**src/rtl/ahb_master_arbiter_if.sv**
```systemverilog
// +--------------------------------------------------------------------+
// | ahb_master_arbiter_if : requester handshakes plus AHB-lite master    |
// | Rev 1.0                                                              |
// +--------------------------------------------------------------------+
`default_nettype none

interface ahb_master_arbiter_if;
  logic        if_req;
  logic [31:0] if_addr;
  logic        if_gnt;
  logic        if_rvalid;
  logic        ls_req;
  logic [31:0] ls_addr;
  logic        ls_write;
  logic [1:0]  ls_size;
  logic [31:0] ls_wdata;
  logic        ls_gnt;
  logic        ls_rvalid;
  logic [31:0] rsp_rdata;
  logic        rsp_err;
  logic [31:0] haddr;
  logic [1:0]  htrans;
  logic        hwrite;
  logic [2:0]  hsize;
  logic [31:0] hwdata;
  logic [31:0] hrdata;
  logic        hready;
  logic        hresp;

  // Arbiter side: serves the requesters and masters the AHB bus
  modport slave (
    input  if_req, if_addr, ls_req, ls_addr, ls_write, ls_size, ls_wdata,
    input  hrdata, hready, hresp,
    output if_gnt, if_rvalid, ls_gnt, ls_rvalid, rsp_rdata, rsp_err,
    output haddr, htrans, hwrite, hsize, hwdata
  );

  // Environment side: requesters plus the AHB slave response path
  modport master (
    output if_req, if_addr, ls_req, ls_addr, ls_write, ls_size, ls_wdata,
    output hrdata, hready, hresp,
    input  if_gnt, if_rvalid, ls_gnt, ls_rvalid, rsp_rdata, rsp_err,
    input  haddr, htrans, hwrite, hsize, hwdata
  );
endinterface

`default_nettype wire

```
**src/rtl/ahb_master_arbiter.sv**
```systemverilog
// +--------------------------------------------------------------------+
// | ahb_master_arbiter : shares one AHB-lite master port between fetch  |
// | and load/store, LS priority with bounded fetch starvation. Rev 1.0 |
// +--------------------------------------------------------------------+
`default_nettype none

module ahb_master_arbiter #(
  parameter int FETCH_MAX_WAIT = 4,
  parameter int WCNT_W         = 3
) (
  input  logic                  clk_i,
  input  logic                  rst_ni,
  ahb_master_arbiter_if.slave   ahb_if
);

  typedef enum logic [1:0] {
    OWN_NONE = 2'd0,
    OWN_IF   = 2'd1,
    OWN_LS   = 2'd2
  } owner_e;

  localparam logic [WCNT_W-1:0] c_wait_max  = WCNT_W'(FETCH_MAX_WAIT);
  localparam bit                c_starve_en = (FETCH_MAX_WAIT != 0);

  owner_e            owner_q, owner_d;
  logic              err_q, err_d;
  logic [WCNT_W-1:0] wcnt_q, wcnt_d;
  logic [31:0]       haddr_q, haddr_d;
  logic              hwrite_q, hwrite_d;
  logic [2:0]        hsize_q, hsize_d;
  logic [31:0]       hwdata_q, hwdata_d;

  logic w_open;
  logic w_if_pick;
  logic w_if_gnt;
  logic w_ls_gnt;

  // Reset gates arbitration so no grant can escape while rst_ni is low
  assign w_open    = rst_ni & ahb_if.hready & ~err_q;
  assign w_if_pick = ahb_if.if_req &
                     (~ahb_if.ls_req | (c_starve_en & (wcnt_q == c_wait_max)));
  assign w_if_gnt  = w_open & w_if_pick;
  assign w_ls_gnt  = w_open & ahb_if.ls_req & ~w_if_pick;

  always_comb begin
    owner_d  = owner_q;
    err_d    = err_q;
    wcnt_d   = wcnt_q;
    haddr_d  = haddr_q;
    hwrite_d = hwrite_q;
    hsize_d  = hsize_q;
    hwdata_d = hwdata_q;

    if (w_if_gnt) begin
      haddr_d  = ahb_if.if_addr;
      hwrite_d = 1'b0;
      hsize_d  = 3'b010;
    end else if (w_ls_gnt) begin
      haddr_d  = ahb_if.ls_addr;
      hwrite_d = ahb_if.ls_write;
      hsize_d  = {1'b0, ahb_if.ls_size};
      if (ahb_if.ls_write) begin
        hwdata_d = ahb_if.ls_wdata;
      end
    end

    if (ahb_if.hready) begin
      if (w_if_gnt) begin
        owner_d = OWN_IF;
      end else if (w_ls_gnt) begin
        owner_d = OWN_LS;
      end else begin
        owner_d = OWN_NONE;
      end
    end

    // Two-cycle ERROR: flag on the stalled first cycle, clear on the second
    if (ahb_if.hresp && !ahb_if.hready) begin
      err_d = 1'b1;
    end else if (ahb_if.hresp && ahb_if.hready) begin
      err_d = 1'b0;
    end

    if (w_if_gnt || !ahb_if.if_req) begin
      wcnt_d = '0;
    end else if (w_ls_gnt && (wcnt_q != c_wait_max)) begin
      wcnt_d = wcnt_q + WCNT_W'(1);
    end
  end

  always_ff @(posedge clk_i or negedge rst_ni) begin
    if (!rst_ni) begin
      owner_q  <= OWN_NONE;
      err_q    <= 1'b0;
      wcnt_q   <= '0;
      haddr_q  <= '0;
      hwrite_q <= 1'b0;
      hsize_q  <= '0;
      hwdata_q <= '0;
    end else begin
      owner_q  <= owner_d;
      err_q    <= err_d;
      wcnt_q   <= wcnt_d;
      haddr_q  <= haddr_d;
      hwrite_q <= hwrite_d;
      hsize_q  <= hsize_d;
      hwdata_q <= hwdata_d;
    end
  end

  // Address-phase outputs follow the winner, otherwise hold the last value
  assign ahb_if.if_gnt    = w_if_gnt;
  assign ahb_if.ls_gnt    = w_ls_gnt;
  assign ahb_if.htrans    = (w_if_gnt | w_ls_gnt) ? 2'b10 : 2'b00;
  assign ahb_if.haddr     = haddr_d;
  assign ahb_if.hwrite    = hwrite_d;
  assign ahb_if.hsize     = hsize_d;
  assign ahb_if.hwdata    = hwdata_q;

  assign ahb_if.if_rvalid = (owner_q == OWN_IF) & ahb_if.hready;
  assign ahb_if.ls_rvalid = (owner_q == OWN_LS) & ahb_if.hready;
  assign ahb_if.rsp_rdata = ahb_if.hrdata;
  assign ahb_if.rsp_err   = ahb_if.hresp & ahb_if.hready & (owner_q != OWN_NONE);

endmodule

`default_nettype wire

```
**src/flat_wrapper.sv**
```systemverilog
// flat-port wrapper written by rule: the top's interface ports become plain ports
module ahb_master_arbiter_flat 
#(
  parameter int FETCH_MAX_WAIT = 4,
  parameter int WCNT_W         = 3
)
  (clk_i, rst_ni, ahb_if_if_req, ahb_if_if_addr, ahb_if_ls_req, ahb_if_ls_addr, ahb_if_ls_write, ahb_if_ls_size, ahb_if_ls_wdata, ahb_if_hrdata, ahb_if_hready, ahb_if_hresp, ahb_if_if_gnt, ahb_if_if_rvalid, ahb_if_ls_gnt, ahb_if_ls_rvalid, ahb_if_rsp_rdata, ahb_if_rsp_err, ahb_if_haddr, ahb_if_htrans, ahb_if_hwrite, ahb_if_hsize, ahb_if_hwdata);
  ahb_master_arbiter_if ahb_if_i ();
  input  logic clk_i;
  input  logic rst_ni;
  input wire logic [$bits(ahb_if_i.if_req)-1:0] ahb_if_if_req;
  input wire logic [$bits(ahb_if_i.if_addr)-1:0] ahb_if_if_addr;
  input wire logic [$bits(ahb_if_i.ls_req)-1:0] ahb_if_ls_req;
  input wire logic [$bits(ahb_if_i.ls_addr)-1:0] ahb_if_ls_addr;
  input wire logic [$bits(ahb_if_i.ls_write)-1:0] ahb_if_ls_write;
  input wire logic [$bits(ahb_if_i.ls_size)-1:0] ahb_if_ls_size;
  input wire logic [$bits(ahb_if_i.ls_wdata)-1:0] ahb_if_ls_wdata;
  input wire logic [$bits(ahb_if_i.hrdata)-1:0] ahb_if_hrdata;
  input wire logic [$bits(ahb_if_i.hready)-1:0] ahb_if_hready;
  input wire logic [$bits(ahb_if_i.hresp)-1:0] ahb_if_hresp;
  output wire logic [$bits(ahb_if_i.if_gnt)-1:0] ahb_if_if_gnt;
  output wire logic [$bits(ahb_if_i.if_rvalid)-1:0] ahb_if_if_rvalid;
  output wire logic [$bits(ahb_if_i.ls_gnt)-1:0] ahb_if_ls_gnt;
  output wire logic [$bits(ahb_if_i.ls_rvalid)-1:0] ahb_if_ls_rvalid;
  output wire logic [$bits(ahb_if_i.rsp_rdata)-1:0] ahb_if_rsp_rdata;
  output wire logic [$bits(ahb_if_i.rsp_err)-1:0] ahb_if_rsp_err;
  output wire logic [$bits(ahb_if_i.haddr)-1:0] ahb_if_haddr;
  output wire logic [$bits(ahb_if_i.htrans)-1:0] ahb_if_htrans;
  output wire logic [$bits(ahb_if_i.hwrite)-1:0] ahb_if_hwrite;
  output wire logic [$bits(ahb_if_i.hsize)-1:0] ahb_if_hsize;
  output wire logic [$bits(ahb_if_i.hwdata)-1:0] ahb_if_hwdata;
  assign ahb_if_i.if_req = ahb_if_if_req;
  assign ahb_if_i.if_addr = ahb_if_if_addr;
  assign ahb_if_i.ls_req = ahb_if_ls_req;
  assign ahb_if_i.ls_addr = ahb_if_ls_addr;
  assign ahb_if_i.ls_write = ahb_if_ls_write;
  assign ahb_if_i.ls_size = ahb_if_ls_size;
  assign ahb_if_i.ls_wdata = ahb_if_ls_wdata;
  assign ahb_if_i.hrdata = ahb_if_hrdata;
  assign ahb_if_i.hready = ahb_if_hready;
  assign ahb_if_i.hresp = ahb_if_hresp;
  assign ahb_if_if_gnt = ahb_if_i.if_gnt;
  assign ahb_if_if_rvalid = ahb_if_i.if_rvalid;
  assign ahb_if_ls_gnt = ahb_if_i.ls_gnt;
  assign ahb_if_ls_rvalid = ahb_if_i.ls_rvalid;
  assign ahb_if_rsp_rdata = ahb_if_i.rsp_rdata;
  assign ahb_if_rsp_err = ahb_if_i.rsp_err;
  assign ahb_if_haddr = ahb_if_i.haddr;
  assign ahb_if_htrans = ahb_if_i.htrans;
  assign ahb_if_hwrite = ahb_if_i.hwrite;
  assign ahb_if_hsize = ahb_if_i.hsize;
  assign ahb_if_hwdata = ahb_if_i.hwdata;
  ahb_master_arbiter #(.FETCH_MAX_WAIT(FETCH_MAX_WAIT), .WCNT_W(WCNT_W)) u_core (.clk_i(clk_i), .rst_ni(rst_ni), .ahb_if(ahb_if_i));
endmodule
```
**config.mk**
```make
export PLATFORM = asap7
export DESIGN_NAME = ahb_master_arbiter_flat
export DESIGN_NICKNAME = d
export VERILOG_FILES = /design/src/rtl/ahb_master_arbiter_if.sv /design/src/rtl/ahb_master_arbiter.sv /design/src/flat_wrapper.sv
export SDC_FILE = /design/constraint.sdc
export NUM_CORES = 1
export LEC_CHECK = 0
export BUFFER_PORTS_ARGS = -buffer_cell BUFx2_ASAP7_75t_R
export CAP_MARGIN = 25
export CORE_MARGIN = 1
export CORE_UTILIZATION = 47
export CORNER = TC
export CTS_CLUSTER_SIZE = 28
export DETAILED_ROUTE_END_ITERATION = 10
export PLACE_DENSITY = 0.81
export SYNTH_ARGS = -nofsm -noshare
export SYNTH_HDL_FRONTEND = slang
export SYNTH_SLANG_ARGS = --single-unit
```
**constraint.sdc**
```tcl
# times in ps, capacitances in fF
create_clock -name clk_i -period 310 [get_ports clk_i]
set_input_delay 62 -clock clk_i [delete_from_list [all_inputs] [get_ports clk_i]]
set_output_delay 62 -clock clk_i [all_outputs]
set_load 2 [all_outputs]
```
==> results of run 1 <==
-- Yosys cell counts --
cell,count
AND3x1_ASAP7_75t_R,34
AND4x1_ASAP7_75t_R,2
AO21x1_ASAP7_75t_R,8
AO21x2_ASAP7_75t_R,26
AO22x1_ASAP7_75t_R,1
AO32x1_ASAP7_75t_R,32
AOI21x1_ASAP7_75t_R,3
AOI22x1_ASAP7_75t_R,33
BUFx2_ASAP7_75t_R,55
BUFx3_ASAP7_75t_R,1
BUFx4f_ASAP7_75t_R,2
BUFx6f_ASAP7_75t_R,5
DFFASRHQNx1_ASAP7_75t_R,74
INVx1_ASAP7_75t_R,106
NAND2x1_ASAP7_75t_R,4
NAND2x2_ASAP7_75t_R,1
NOR2x1_ASAP7_75t_R,4
OA21x2_ASAP7_75t_R,8
OA31x2_ASAP7_75t_R,2
OAI21x1_ASAP7_75t_R,3
TIEHIx1_ASAP7_75t_R,1
TIELOx1_ASAP7_75t_R,1
XNOR2x2_ASAP7_75t_R,1
-- worst min-delay path by stage --
stage / cells past startpoint / start / end / slack [ps]
global route: 2 / ahb_if_ls_wdata[0] / u_core.ahb_if.hwdata[0]$_DFFE_PN0P_ / 17
finish: 2 / ahb_if_ls_wdata[27] / u_core.ahb_if.hwdata[27]$_DFFE_PN0P_ / 21
detailed placement: 1 / u_core.hwrite_q$_DFF_PN0_ / u_core.hwrite_q$_DFF_PN0_ / 54
floorplan: 0 / rst_ni / u_core.ahb_if.hwdata[0]$_DFFE_PN0P_ / 41
global placement: 1 / u_core.haddr_q[25]$_DFF_PN0_ / u_core.haddr_q[25]$_DFF_PN0_ / 54
CTS: 2 / ahb_if_ls_wdata[0] / u_core.ahb_if.hwdata[0]$_DFFE_PN0P_ / 19
-- sequential cells by signal, indices dropped and copies added (netlist names) --
register,flops
u_core.wcnt_q,3
u_core.ahb_if.hwdata,32
u_core.err_q,1
u_core.hsize_q,3
u_core.haddr_q,32
u_core.owner_q,2
u_core.hwrite_q,1
-- layer usage --
layer  vias up  wire [um]  share of wire, %
M5          16        143                10
M7           -          0                 0
M3         365        706                51
M4         198        135               9.7
M2        2434        405                29
M6           0          2              0.14
M1        1697          -                 -
-- repair_timing --
action	4_1_cts	5_1_grt
gates cloned	2	0
endpoints found under the setup margin	39	39
gates resized for setup	57	2
setup buffers	7	0
pin swaps	6	2
hold buffers	0	0
-- logic make-up after synthesis --
group,count (synthesis)
buf+inv,169
compound gates,116
flops,74
simple gates,45
other cells,2
xor+xnor,1
-- power by group --
group          switching [mW]  internal [mW]
Clock                  0.0928         0.0825
Combinational           0.151          0.153
Sequential             0.0253          0.326
-- worst reg2reg max path, stage by stage (launching register included) --
cell	delay (ps)
DFFASRHQNx1_ASAP7_75t_R	68
NAND2x1_ASAP7_75t_R	23
BUFx3_ASAP7_75t_R	23
BUFx3_ASAP7_75t_R	17
OA31x2_ASAP7_75t_R	39
BUFx6f_ASAP7_75t_R	25
BUFx3_ASAP7_75t_R	20
BUFx3_ASAP7_75t_R	25
AND3x1_ASAP7_75t_R	28
AO21x1_ASAP7_75t_R	18
-- final cells by class --
| type | count | area (um^2) |
|---|---|---|
| flip-flops and latches | 74 | 28.1 |
| clock inverters | 2 | 0.146 |
| well taps | 80 | 2.33 |
| tie cells | 75 | 3.28 |
| clock buffers | 13 | 1.41 |
| fillers | 629 | 41.7 |
| repair buffers | 212 | 17.2 |
| multi-input cells | 162 | 18.4 |
| inverters | 106 | 4.69 |
==> metrics.yaml, run 1 <==
number_of_hold_violations_in_the_final_report: 0
final_cell_mix: "142 x BUFx2_ASAP7_75t_R, 105 x INVx1_ASAP7_75t_R, 74 x DFFASRHQNx1_ASAP7_75t_R, 74 x TIEHIx1_ASAP7_75t_R, 60 x BUFx3_ASAP7_75t_R"
maximum_number_of_pins_on_one_net_before_global_route_repair: 39
wirelength_um: 1400
tritoncts_num_sinks: 74
drt-initial-drc-count: 134
dp_hpwl_um: 1040
design_area_um2: 75.5
timing.hold.ws_ps: 20.8
drtAntennaViolNets: 0
final_cells: 724
crit_slowest_cell: "DFFASRHQNx1_ASAP7_75t_R"
worst_r2r_startpoint: "u_core.wcnt_q[1]$_DFFE_PN0P_"
flow.area_growth_from_synthesis_pct: 34.8
cp_common_cell: "BUFx3_ASAP7_75t_R"
netlist_area_um2: 56.0
detailedRoute.firstPassIterationCount: 4
worst-slew-pin-transition_ps: 123
first_global_vias: 4636
core-area_um2: 117
gpl.final_weighted_congestion: 0.560
die_area_um2: 167
fin_tns_setup_ps: -1805
post_drt_wl_per_cell_um: 1.93
post_synth.cell_area_avg_um2: 0.138
ratio_of_cells_with_drive_above_1_in_the_final_layout_pct: 41.8
layout_worst_path_cycle_share_pct: 118
cp_data_required_time_ps: 248
placement_stage_cell_area_um2: 72.0
vdd_ir_drop_max_mv: 6.17
buffers_inverters_on_critical_path: 3
nNetsFinal: 777
rows: 40
dp_cells: 700
holdCritPathClass: "in -> reg"
run_status: "finished with violations"
cts-buffers-inserted: 9
synthCells: 407
p_leak_nw: 54.9
synth.ff_latch_count: 74
place.port_buffers: 178
worstRegToRegCells: 9
post_synth_xor_area_fraction_pct: 0.286
r2r_end: "u_core.ahb_if.hwdata[18]$_DFFE_PN0P_"
leading_cell_type_in_the_layout_fill_and_taps_excluded: "BUFx2_ASAP7_75t_R"
critical_path.cell_chain: "NAND2x1 -> BUFx3 -> OAI21x1 -> BUFx6f -> AO32x1 -> AOI22x1 -> BUFx3"
critical_path.startpoint_type: "flop"
fin_util_pct: 64.4
via_per_inst: 6.51
grt_pass1_wl_um: 2160
crit_path_end_kind: "primary output"
synth_compound_area_share_pct: 25.0
m4_capacity_usage_during_global_routing_pct: 2.91
min_tclk_post_route_ps: 365
design.portCount: 244
regToRegSetupSlack_ps: 7
final_max_slew_viol_count: 0
total_gr_overflow: 0
groute.usage.overall_pct: 9.97
vias: 4710
insertedDiodeCount: 0
synth_warnings: 1
floorplan.initialDensity_pct: 47.8
synth_fa_ha_area_share_pct: 0
rsz0062_at_grt: "true"
cts_root_buf: "BUFx4_ASAP7_75t_R"
power_density_mw_per_mm2: 11000
grt_use_m3_pct: 21.1
crit_path_max_fanout: 17
maxCapViolCount: 0
worst_slack_ps: -54.8
drcViolationCount: 0
top_usage_layer: "M3"
crit_family: "buffers and inverters"
slew_headroom_pct: 61.6
failed_checks: "setup timing"
clkLatencyLatePin_ps: 61
synth_sequential_area_ratio_pct: 50.1
p_total_uw: 830
crit_path_start: "u_core.wcnt_q[1]$_DFFE_PN0P_"
cell_taking_the_most_area_after_synthesis: "DFFASRHQNx1_ASAP7_75t_R"
worst_setup_hold_path_clk_slew_ps: 23
synth.lib_cells_used.distinct: 23
combinational_family_with_the_most_area_after_synthesis: "compound AO/OA/AOI/OAI gates"
fin_worst_skew_ps: 3.96
yosys.area.top_type_share_pct: 50.1
cts_tree: "done"
worst_setup_path_category: "reg -> out"
cp-endpoint: "ahb_if_haddr[29]"
grt.m2_usage_pct: 19.0
maxClockFrequency_mhz: 2740
final_setup_vio_count: 38
path_depth: 7
clock_path_buffers: 2
slowest_delay_ps: 68
htree_levels: 3
ys_top_cells_by_area: "DFFASRHQNx1_ASAP7_75t_R 50%, AOI22x1_ASAP7_75t_R 8.6%, INVx1_ASAP7_75t_R 8.3%"
dp_slack_ps: 10.4
arrival_ps: 303
synthSimpleGateAreaFrac_pct: 7.19
die_h_um: 12.9
die_w_um: 12.9
Note: power is estimated with default switching activity, not from simulation.
==> run 2, diff against run 1 <==
- ABC_AREA: default -> 1
- CORE_UTILIZATION: 47 -> 48
- PLACE_DENSITY: 0.81 -> 0.8
==> run 2 against run 1 <==
The run still ends with setup timing unresolved. Area after synthesis rose by 14%. Register-to-register slack better by 5 ps. Synthesized cell count rose by 16%. Cell count grew 18%. Wire length grew 11%. Sequential share of layout area shrank 7.0 points. Critical endpoint unchanged. Largest power group is now combinational cells. Highest routed layer unchanged.
==> metrics.yaml, run 2 <==
crit_path_start: "u_core.err_q$_DFFE_PN0P_"  # was u_core.wcnt_q[1]$_DFFE_PN0P_
worst_r2r_startpoint: "u_core.err_q$_DFFE_PN0P_"  # was u_core.wcnt_q[1]$_DFFE_PN0P_
failed_checks: "setup timing"  # unchanged
total_gr_overflow: 0  # unchanged
die_area_um2: 183  # was 167 um^2
crit_path_end_kind: "primary output"  # unchanged
gpl.final_weighted_congestion: 0.559  # was 0.560
netlist_area_um2: 63.9  # was 56.0 um^2
post_synth.cell_area_avg_um2: 0.135  # was 0.138 um^2
tritoncts_num_sinks: 74  # unchanged
cts_root_buf: "BUFx4_ASAP7_75t_R"  # unchanged
drtAntennaViolNets: 0  # unchanged
critical_path.startpoint_type: "flop"  # unchanged
number_of_hold_violations_in_the_final_report: 0  # unchanged
vias: 5192  # was 4710
drcViolationCount: 0  # unchanged
place.port_buffers: 178  # unchanged
die_w_um: 13.5  # was 12.9 um
synth_top_cells_by_count: "133 x OAI21x1_ASAP7_75t_R, 74 x DFFASRHQNx1_ASAP7_75t_R, 74 x INVx1_ASAP7_75t_R, 70 x NAND2x1_ASAP7_75t_R, 49 x BUFx2_ASAP7_75t_R"  # was 106 x INVx1_ASAP7_75t_R, 74 x DFFASRHQNx1_ASAP7_75t_R, 55 x BUFx2_ASAP7_75t_R, 34 x AND3x1_ASAP7_75t_R, 33 x AOI22x1_ASAP7_75t_R
leading_cell_type_in_the_layout_fill_and_taps_excluded: "BUFx2_ASAP7_75t_R"  # unchanged
vdd_ir_drop_max_mv: 4.48  # was 6.17 mV
maxCapViolCount: 0  # unchanged
multi_input_comb_area_um2: 29.7  # was 18.4 um^2
synth.lib_cells_used.distinct: 23  # unchanged
cts-buffers-inserted: 9  # unchanged
htree_levels: 3  # unchanged
design.portCount: 244  # unchanged
grt_pass1_wl_um: 2420  # was 2160 um
slew_headroom_pct: 59.7  # was 61.6%
ys_top_cells_by_area: "DFFASRHQNx1_ASAP7_75t_R 44%, OAI21x1_ASAP7_75t_R 24%, NAND2x1_ASAP7_75t_R 9.6%"  # was DFFASRHQNx1_ASAP7_75t_R 50%, AOI22x1_ASAP7_75t_R 8.6%, INVx1_ASAP7_75t_R 8.3%
maxClockFrequency_mhz: 2660  # was 2740 MHz
groute.usage.overall_pct: 10.4  # was 9.97%
ys.flop_type: "DFFASRHQNx1_ASAP7_75t_R"  # unchanged
core-area_um2: 130  # was 117 um^2
worstRegToRegCells: 9  # unchanged
cts_tree: "done"  # unchanged
cp-endpoint: "ahb_if_haddr[29]"  # unchanged
min_tclk_post_route_ps: 375  # was 365 ps
cell_taking_the_most_area_after_synthesis: "DFFASRHQNx1_ASAP7_75t_R"  # unchanged
power_density_mw_per_mm2: 11000  # about the same
fin_util_pct: 71.3  # was 64.4%
cp_data_required_time_ps: 248  # about the same
final-seq-area_um2: 28.1  # unchanged
holdCritPathClass: "in -> reg"  # unchanged
floorplan.initialDensity_pct: 49.0  # was 47.8%
r2r_end: "u_core.ahb_if.hwdata[2]$_DFFE_PN0P_"  # was u_core.ahb_if.hwdata[18]$_DFFE_PN0P_
drt-initial-drc-count: 59  # was 134
worst_setup_path_category: "reg -> out"  # unchanged
yosys.area.top_type_share_pct: 43.9  # was 50.1%
nNetsFinal: 901  # was 777
detailedRoute.firstPassIterationCount: 2  # was 4
synthCells: 474  # was 407
die_h_um: 13.5  # was 12.9 um
synth.most_common_cell: "OAI21x1_ASAP7_75t_R"  # was INVx1_ASAP7_75t_R
worst_setup_hold_path_clk_slew_ps: 24  # was 23 ps
cts.hold.buffers_added: 0  # unchanged
rsz0062_at_grt: "true"  # unchanged
maximum_number_of_pins_on_one_net_before_global_route_repair: 75  # was 39
fin_worst_skew_ps: 3.39  # was 3.96 ps
p_leak_nw: 77.3  # was 54.9 nW
arrival_ps: 313  # was 303 ps
via_per_inst: 6.09  # was 6.51
insertedDiodeCount: 0  # unchanged
post_drt_wl_per_cell_um: 1.82  # was 1.93 um
worst-slew-pin-transition_ps: 129  # was 123 ps
flow.area_growth_from_synthesis_pct: 45.7  # was 34.8%
synth_sequential_area_ratio_pct: 43.9  # was 50.1%
run_status: "finished with violations"  # unchanged
asyncSetResetFlopFracSynth_pct: 100  # unchanged
layout_worst_path_cycle_share_pct: 121  # was 118%
final_cell_mix: "142 x BUFx2_ASAP7_75t_R, 133 x OAI21x1_ASAP7_75t_R, 98 x BUFx3_ASAP7_75t_R"  # was 142 x BUFx2_ASAP7_75t_R, 105 x INVx1_ASAP7_75t_R, 74 x DFFASRHQNx1_ASAP7_75t_R, 74 x TIEHIx1_ASAP7_75t_R, 60 x BUFx3_ASAP7_75t_R
first_global_vias: 5033  # was 4636
crit_path_max_fanout: 17  # unchanged
final_max_slew_viol_count: 0  # unchanged
timing.hold.ws_ps: 12.8  # was 20.8 ps
synth.ff_latch_count: 74  # unchanged
final_setup_vio_count: 39  # was 38
synth_warnings: 1  # unchanged
dp_hpwl_um: 1110  # was 1040 um
clkLatencyLatePin_ps: 62  # was 61 ps
rows: 42  # was 40
worst_slack_ps: -65.3  # was -54.8 ps
regToRegSetupSlack_ps: 12  # was 7 ps
ratio_of_cells_with_drive_above_1_in_the_final_layout_pct: 42.4  # was 41.8%
wirelength_um: 1550  # was 1400 um
nFillCells: 650  # was 629
clock_path_buffers: 2  # unchanged
run 2: cell count changes after synthesis, moves of 7 or more:
cell / change
AND3x1_ASAP7_75t_R: -32
AO21x2_ASAP7_75t_R: -26
AO32x1_ASAP7_75t_R: -32
AOI22x1_ASAP7_75t_R: -33
INVx1_ASAP7_75t_R: -32
NAND2x1_ASAP7_75t_R: +66
NOR2x1_ASAP7_75t_R: +34
OA21x2_ASAP7_75t_R: -7
OAI21x1_ASAP7_75t_R: +130
run 2: cells by family after synthesis:
group | after synthesis | synth area share (%)
AOI/OAI and AO/OA | 142 | 25.7
xor gates and xnor gates | 3 | 0.753
and+or+nand+nor | 118 | 17.0
buffers and inverters | 135 | 12.4
other | 2 | 0.137
DFF | 74 | 43.9
run 2: worst max-delay path, stage by stage (launching register included):
cell	delay [ps]
DFFASRHQNx1_ASAP7_75t_R	75
NAND3x2_ASAP7_75t_R	24
INVx2_ASAP7_75t_R	15
NAND3x2_ASAP7_75t_R	23
BUFx6f_ASAP7_75t_R	25
BUFx16f_ASAP7_75t_R	23
NAND2x1_ASAP7_75t_R	15
OAI21x1_ASAP7_75t_R	18
BUFx3_ASAP7_75t_R	23
run 2: report_power, final:
group	internal [mW]	switching [mW]
logic	0.234	0.235
registers	0.335	0.0309
clock network	0.0976	0.0947
total	0.667	0.361
run 2: repair_timing:
action / CTS / global route
setup endpoints to repair: 39 / 51
cloned: 5 / 0
resized for setup: 92 / 19
setup buffers: 24 / 11
pin swaps: 16 / 25
run 2: worst min path at each step:
| stage | from | to | slack [ps] | depth (start not counted) |
|---|---|---|---|---|
| detailed placement | u_core.hsize_q[2]$_DFF_PN0_ | u_core.hsize_q[2]$_DFF_PN0_ | 58 | 1 |
| floorplan | rst_ni | u_core.ahb_if.hwdata[0]$_DFFE_PN0P_ | 41 | 0 |
| global placement | u_core.hsize_q[2]$_DFF_PN0_ | u_core.hsize_q[2]$_DFF_PN0_ | 57 | 1 |
| global route | ahb_if_ls_wdata[27] | u_core.ahb_if.hwdata[27]$_DFFE_PN0P_ | 10 | 3 |
| CTS | ahb_if_ls_wdata[5] | u_core.ahb_if.hwdata[5]$_DFFE_PN0P_ | 12 | 3 |
| finish | ahb_if_ls_wdata[5] | u_core.ahb_if.hwdata[5]$_DFFE_PN0P_ | 13 | 3 |
run 2: metal layers:
metal	up-vias	GRT usage, %	wire length [um]
M7	-	0	0
M6	0	0.389	3
M5	16	4.71	97
M4	143	4.79	213
M3	378	19.7	727
M2	2718	21.9	509
M1	1937	-	-
run 2: final cells by class:
class | instances | share of cell area (%)
Clock buffer | 15 | 1.82
Clock inverter | 1 | 0.0784
Inverter | 77 | 3.79
Multi-Input combinational cell | 263 | 31.9
Sequential cell | 74 | 30.2
Tap cell | 84 | 2.63
Tie cell | 75 | 3.53
Timing Repair Buffer | 264 | 26.1
run 2: metrics by stage:
| stage | TNS (ps) | instances | setup slack [ps] | power [mW] | area [um^2] |
|---|---|---|---|---|---|
| 2_1_floorplan | -24.2 | 547 | -1.21 | 0.619 | 67.1 |
| 3_3_place_gp | -146 | 799 | -6.51 | 0.768 | 82.8 |
| 3_5_place_dp | -255 | 799 | -10.3 | 0.773 | 82.8 |
| 4_1_cts | -2205 | 843 | -62.0 | 1.01 | 90.7 |
| 5_1_grt | -2780 | 853 | -77.0 | 1.06 | 93.0 |
| 6_report | -2251 | 853 | -65.3 | 1.03 | 93.0 |
